===== config.mk =====
export PLATFORM = ihp-sg13g2
export DESIGN_NAME = vend_ctrl
export DESIGN_NICKNAME = d
export VERILOG_FILES = /design/src/rtl/vend_pkg.sv /design/src/rtl/vend_ctrl_kp_event_det.sv /design/src/rtl/vend_ctrl.sv
export SDC_FILE = /design/constraint.sdc
export NUM_CORES = 1
export LEC_CHECK = 0
export BUFFER_PORTS_ARGS = -buffer_cell sg13g2_buf_2
export CAP_MARGIN = 20
export CORE_MARGIN = 17
export CORE_UTILIZATION = 35
export CTS_CLUSTER_DIAMETER = 150
export DETAILED_ROUTE_END_ITERATION = 6
export HOLD_SLACK_MARGIN = 0.06
export PLACE_DENSITY = 0.56
export SYNTH_ARGS = -nofsm -noshare
export SYNTH_HDL_FRONTEND = slang
export SYNTH_HIERARCHICAL = 1
export SYNTH_SLANG_ARGS = --single-unit

===== constraint.sdc =====
create_clock -name clk -period 2.7 [get_ports clk]
set_clock_uncertainty 0.05 [all_clocks]
set_input_delay 0.27 -clock clk [delete_from_list [all_inputs] [get_ports clk]]
set_output_delay 0.27 -clock clk [all_outputs]
set_load 0.1 [all_outputs]

===== src/rtl/vend_pkg.sv =====
// Shared definitions for the vending-machine controller: keypad codes,
// coin values, FSM state encoding and a keypad-code classifier.
package vend_pkg;

    localparam logic [2:0] KP_NONE   = 3'b000;
    localparam logic [2:0] KP_C100   = 3'b001;
    localparam logic [2:0] KP_C500   = 3'b010;
    localparam logic [2:0] KP_CANDY  = 3'b101;
    localparam logic [2:0] KP_CHANGE = 3'b110;
    localparam logic [2:0] KP_CANCEL = 3'b111;

    localparam int COIN100_VAL = 100;
    localparam int COIN500_VAL = 500;

    typedef enum logic [1:0] {
        ST_IDLE     = 2'd0,
        ST_DISPENSE = 2'd1,
        ST_CHANGE   = 2'd2
    } state_t;

    // True for codes that may produce a key event (not none, not unused).
    function automatic logic is_valid_code(input logic [2:0] code);
        logic ok;
        case (code)
            KP_C100, KP_C500, KP_CANDY, KP_CHANGE, KP_CANCEL: ok = 1'b1;
            default:                                          ok = 1'b0;
        endcase
        return ok;
    endfunction

endpackage


===== src/rtl/vend_ctrl_kp_event_det.sv =====
// Keypad edge detector: one event per key press, only when the key code
// rises from "none" to a valid code. Held keys and direct code-to-code
// transitions produce nothing.
module kp_event_det
    import vend_pkg::*;
(
    input  logic       clk,
    input  logic       reset,
    input  logic [2:0] kp_code,
    output logic       evt,
    output logic [2:0] evt_code
);

    logic [2:0] kp_prev;

    // Track the previous key code every cycle, regardless of FSM state.
    always_ff @(posedge clk or negedge reset) begin
        if (!reset) begin
            kp_prev <= KP_NONE;
        end else begin
            kp_prev <= kp_code;
        end
    end

    // Event fires in the same cycle the new code is sampled, so its effect
    // lands on that edge in the controller.
    always_comb begin
        evt      = 1'b0;
        evt_code = KP_NONE;
        if ((kp_prev == KP_NONE) && is_valid_code(kp_code)) begin
            evt      = 1'b1;
            evt_code = kp_code;
        end else begin
            evt      = 1'b0;
            evt_code = KP_NONE;
        end
    end

endmodule


===== src/rtl/vend_ctrl.sv =====
// Vending transaction controller: coin credit accumulation, candy dispense
// and change payout as a train of 100-unit pulses. All outputs registered.
module vend_ctrl
    import vend_pkg::*;
#(
    parameter int CANDY_PRICE     = 300,
    parameter int MAX_CREDIT      = 1000,
    parameter int CREDIT_W        = 11,
    parameter int DISPENSE_CYCLES = 4,
    parameter int CHANGE_GAP      = 4
) (
    input  logic                clk,
    input  logic                reset,
    input  logic [2:0]          kp_code,
    output logic [CREDIT_W-1:0] credit,
    output logic                candy_out,
    output logic                change_100,
    output logic                coin_reject,
    output logic                deny,
    output logic                busy
);

    localparam int CNT_MAX = (DISPENSE_CYCLES > CHANGE_GAP) ? DISPENSE_CYCLES : CHANGE_GAP;
    localparam int CNT_W   = (CNT_MAX > 1) ? $clog2(CNT_MAX) : 1;

    localparam logic [CNT_W-1:0]    DISP_LOAD = CNT_W'(DISPENSE_CYCLES - 1);
    localparam logic [CNT_W-1:0]    GAP_LOAD  = CNT_W'(CHANGE_GAP - 1);
    localparam logic [CNT_W-1:0]    CNT_ONE   = CNT_W'(1);
    localparam logic [CNT_W-1:0]    CNT_ZERO  = CNT_W'(0);
    localparam logic [CREDIT_W:0]   MAX_EXT   = (CREDIT_W + 1)'(MAX_CREDIT);
    localparam logic [CREDIT_W-1:0] PRICE     = CREDIT_W'(CANDY_PRICE);
    localparam logic [CREDIT_W-1:0] UNIT_100  = CREDIT_W'(COIN100_VAL);
    localparam logic [CREDIT_W-1:0] UNIT_500  = CREDIT_W'(COIN500_VAL);
    localparam logic [CREDIT_W-1:0] CR_ZERO   = CREDIT_W'(0);

    logic                evt;
    logic [2:0]          evt_code;
    state_t              state;
    logic [CNT_W-1:0]    cnt;
    logic                is_coin;
    logic [CREDIT_W-1:0] coin_val;
    logic [CREDIT_W:0]   coin_sum;
    logic                coin_ok;

    kp_event_det u_kp_event_det (
        .clk      (clk),
        .reset    (reset),
        .kp_code  (kp_code),
        .evt      (evt),
        .evt_code (evt_code)
    );

    // Decode coin events and check the ceiling with one extra bit so the
    // sum can never wrap back under MAX_CREDIT.
    always_comb begin
        is_coin  = 1'b0;
        coin_val = CR_ZERO;
        case (evt_code)
            KP_C100: begin
                is_coin  = evt;
                coin_val = UNIT_100;
            end
            KP_C500: begin
                is_coin  = evt;
                coin_val = UNIT_500;
            end
            default: begin
                is_coin  = 1'b0;
                coin_val = CR_ZERO;
            end
        endcase
        coin_sum = {1'b0, credit} + {1'b0, coin_val};
        coin_ok  = (coin_sum <= MAX_EXT);
    end

    // Transaction FSM with credit, shared dwell counter and registered outputs.
    always_ff @(posedge clk or negedge reset) begin
        if (!reset) begin
            state       <= ST_IDLE;
            credit      <= CR_ZERO;
            cnt         <= CNT_ZERO;
            candy_out   <= 1'b0;
            change_100  <= 1'b0;
            coin_reject <= 1'b0;
            deny        <= 1'b0;
            busy        <= 1'b0;
        end else begin
            change_100  <= 1'b0;
            coin_reject <= 1'b0;
            deny        <= 1'b0;
            case (state)
                ST_IDLE: begin
                    candy_out <= 1'b0;
                    busy      <= 1'b0;
                    if (is_coin) begin
                        if (coin_ok) begin
                            credit <= coin_sum[CREDIT_W-1:0];
                        end else begin
                            coin_reject <= 1'b1;
                        end
                    end else if (evt && (evt_code == KP_CANDY)) begin
                        if (credit >= PRICE) begin
                            credit    <= credit - PRICE;
                            cnt       <= DISP_LOAD;
                            candy_out <= 1'b1;
                            busy      <= 1'b1;
                            state     <= ST_DISPENSE;
                        end else begin
                            deny <= 1'b1;
                        end
                    end else if (evt && ((evt_code == KP_CHANGE) || (evt_code == KP_CANCEL))) begin
                        if (credit != CR_ZERO) begin
                            cnt   <= CNT_ZERO;
                            busy  <= 1'b1;
                            state <= ST_CHANGE;
                        end else begin
                            state <= ST_IDLE;
                        end
                    end else begin
                        state <= ST_IDLE;
                    end
                end
                ST_DISPENSE: begin
                    coin_reject <= is_coin;
                    if (cnt == CNT_ZERO) begin
                        candy_out <= 1'b0;
                        busy      <= 1'b0;
                        state     <= ST_IDLE;
                    end else begin
                        candy_out <= 1'b1;
                        cnt       <= cnt - CNT_ONE;
                    end
                end
                ST_CHANGE: begin
                    coin_reject <= is_coin;
                    if (cnt == CNT_ZERO) begin
                        change_100 <= 1'b1;
                        credit     <= credit - UNIT_100;
                        cnt        <= GAP_LOAD;
                        if (credit == UNIT_100) begin
                            busy  <= 1'b0;
                            state <= ST_IDLE;
                        end else begin
                            busy  <= 1'b1;
                        end
                    end else begin
                        cnt <= cnt - CNT_ONE;
                    end
                end
                default: begin
                    candy_out <= 1'b0;
                    busy      <= 1'b0;
                    state     <= ST_IDLE;
                end
            endcase
        end
    end

endmodule


==> results.py <==
metrics = {
    "pwr": {
        "p_leak_nw": 362,
        "p_sw_share_pct": 35.6,
        "seq_power_share_pct": 50.1,
        "pwr-share-comb_pct": 34.7,
        "power_frac_clock_pct": 15.2,
        "power.switching_w": 0.000347,
        "vdd_drop_max_mv": 2.80,
        "intPower_w": 0.000628,
        "power_per_cell_area_nw_per_um2": 280,
    },
    "yosys": {
        "syn_inst": 248,
        "yosys_register_bits": 21,
        "yosys_warnings": 4,
        "synth.area.top_cells": "dfrbpq_1, nor2_1, o21ai_1",
        "yosys.area.top_type": "dfrbpq_1",
        "synth_cell_type_count": 33,
        "seq_area_frac_synth_pct": 31.2,
        "synth_top_area_share_pct": 31.2,
        "avgSynthCellArea_um2": 13.3,
        "syn_area_um2": 3300,
    },
    "worst_setup_path": {
        "crit_type": "reg -> reg",
        "path_cells": "nor3_2, and3_1, buf_1, nand2b_2, nor2_2, a221oi_1, or2_2, o21ai_1, a221oi_1, a21oi_2, buf_1, a21oi_1, xnor2_1",
        "startpoint_type": "flop",
        "cp.required_ns": 2.72,
        "slowest_stage": "a221oi_1",
        "max_stage_delay_ns": 0.29,
        "critPathTopFamily": "compound AO/OA/AOI/OAI gates",
        "critPathCaptureType": "flop",
        "cp_num_buf_inv": 2,
        "critPathMaxFanout": 8,
        "arrival_ns": 2.43,
    },
    "layout": {
        "finish.utilization_pct": 38.2,
        "regArea_um2": 1030,
        "multi_input_area_um2": 2000,
        "mostFrequentLayoutCells": "nor2_1, o21ai_1, dfrbpq_1",
        "layout.nets": 281,
        "final_common_cell": "nor2_1",
        "syn_to_final_growth_pct": 5.50,
        "n_antenna_cell": 0,
        "fillCellCount": 600,
        "layout-drive-gt1-share_pct": 11.6,
    },
    "drt": {
        "vias_per_cell": 6.37,
        "wl_metal2_um": 3450,
        "drc": 0,
        "wl_metal3_um": 2880,
        "dr.first_iter.drc_count": 107,
        "wirelength_um": 6490,
        "vias": 1764,
        "post_drt_wl_per_cell_um": 23.4,
        "dr.pass1.iters": 4,
        "wl_metal4_um": 164,
        "ant_nets": 0,
    },
    "placed_design": {
        "port_buffers": 18,
        "dpl.hpwl_um": 5180,
        "routabilityCongestion": 0.484,
    },
    "cts": {
        "cts_resized": 0,
        "clk_latency_ns": 0.19,
        "cts_root_buf": "buf_4",
        "cts_tree": "built",
        "hold_buffers": 0,
        "clock_sinks": 21,
        "cts_buffers": 5,
        "clk_pin_slew_worst_paths_ns": 0.04,
        "postCtsSetupBuffers": 0,
        "cts.htree.levels": 2,
        "cts.path.max_buffers": 2,
    },
    "timing": {
        "timing.fmax_ghz": 0.415,
        "finalSetupTns_ns": 0,
        "period_share_pct": 89.3,
        "rsz0062_at_grt": "no",
        "slew_headroom_pct": 89.3,
        "tightest_slew_ns": 0.268,
        "hold_viol": 0,
        "maxSlewViolCount": 0,
        "holdWs_ns": 0.134,
        "min_period_ns": 2.41,
        "setup_viol": 0,
        "drv_fanout": 0,
    },
    "global_route": {
        "gr-total-overflow": 0,
        "antenna_found_initial": 0,
        "grt_pass1_wl_um": 10800,
        "grt_max_degree": 9,
        "track_usage_pct": 5.46,
        "grt_pass1_vias": 1755,
    },
    "die": {
        "die_area_um2": 17200,
        "row_count": 25,
        "tapCellCount": 0,
        "io_pins": 21,
        "start_util_pct": 36.2,
        "die_w_um": 131,
        "die_h_um": 131,
        "core_area_um2": 9120,
    },
    "run": {
        "maxCapViolations": 0,
    },
    "min_path": {
        "hold_class": "in -> reg",
    },
    "run_status": {
        "status": "finished, final reports clean",
    },
}
final cells by class:
class                           count  area share [%]
Multi-Input combinational cell    199            57.4
Sequential cell                    21            29.5
Timing Repair Buffer               35            8.23
Clock buffer                        5            2.08
Inverter                           12            1.88
Clock inverter                      3           0.469
Tie cell                            2           0.417
cells by family (layout without fill, tap and decap cells):
kind of cell,Yosys count,after routing,share of synthesized area [%]
AOI/OAI and AO/OA,66,66,20.7
xor gates and xnor gates,13,13,5.72
buffers and inverters,27,55,8.08
DFF,21,21,31.2
muxes,5,5,3.41
other,1,2,0.220
and+or+nand+nor,115,115,30.7
state kept, by name, summed over array words and instances, names as in the netlist:
| name | cells |
|---|---|
| busy | 1 |
| candy_out | 1 |
| change_100 | 1 |
| cnt | 2 |
| coin_reject | 1 |
| credit | 9 |
| deny | 1 |
| state | 2 |
| u_kp_event_det/kp_prev | 3 |
power groups by stage:
| stage | Combinational [W] | Clock [W] | Sequential, W |
|---|---|---|---|
| floorplan | 0.000200 | 0 | 0.000572 |
| global placement | 0.000340 | 0 | 0.000495 |
| detailed placement | 0.000338 | 0 | 0.000495 |
| CTS | 0.000339 | 0.000155 | 0.000489 |
| global route | 0.000370 | 0.000166 | 0.000495 |
| finish | 0.000338 | 0.000148 | 0.000489 |
layer usage:
metal	track usage [%]	vias to the layer above	share of wire, %
Metal1	-	929	-
Metal5	0	-	0
Metal2	14.2	798	53
Metal4	0.0549	0	2.5
Metal3	8.34	37	44
synthesized netlist by cell type:
cell and instances:
nand2b_2 1, inv_1 12, and2_1 6, a21o_1 5, nand2b_1 9, mux4_1 1
nand2_1 17, buf_1 6, xnor2_1 9, nor2_2 1, nor4_1 2, buf_4 6
mux2_2 1, o21ai_1 25, tielo 1, nor3_1 10, mux2_1 3, a21oi_2 2
nor3_2 2, nor2_1 33, nand4_1 2, a221oi_1 8, xor2_1 4, a21oi_1 20
dfrbpq_1 21, and3_1 5, or2_1 8, nor2b_1 6, or2_2 2, nand3_1 8
nand3b_1 3, buf_8 3, a22oi_1 6
through the flow:
stage | total power (W) | setup slack (ns) | area, µm² | instances
2_1_floorplan | 0.000772 | 0.610 | 3310 | 249
3_3_place_gp | 0.000836 | 0.367 | 3390 | 269
3_5_place_dp | 0.000833 | 0.216 | 3390 | 269
4_1_cts | 0.000983 | 0.278 | 3480 | 277
5_1_grt | 0.00103 | 0.0554 | 3480 | 277
6_report | 0.000975 | 0.288 | 3480 | 277
worst register-to-register path, delay by kind of cell (launching register included):
kind            cells  stage delay (ns)
xor+xnor            1             0.10
compound gates      5             0.88
simple gates        5             0.78
flops               1             0.18
buf+inv             2             0.32
final timing paths:
| kind | startpoint | end | slack (ns) | cells after the start |
|---|---|---|---|---|
| max | u_kp_event_det/kp_prev[2]$_DFF_PN0_ | credit[3]$_DFFE_PN0P_ | 0.29 | 13 |
| min | kp_code[2] | u_kp_event_det/kp_prev[2]$_DFF_PN0_ | 0.13 | 1 |
| min reg2reg | candy_out$_DFFE_PN0N_ | candy_out$_DFFE_PN0N_ | 0.26 | 1 |
| max in group asynchronous | reset | u_kp_event_det/kp_prev[2]$_DFF_PN0_ | 1.80 | 3 |
| min in group asynchronous | reset | credit[8]$_DFFE_PN0P_ | 0.28 | 1 |
| max reg2reg | u_kp_event_det/kp_prev[2]$_DFF_PN0_ | credit[3]$_DFFE_PN0P_ | 0.29 | 13 |
(Power assumes the default switching activity.)
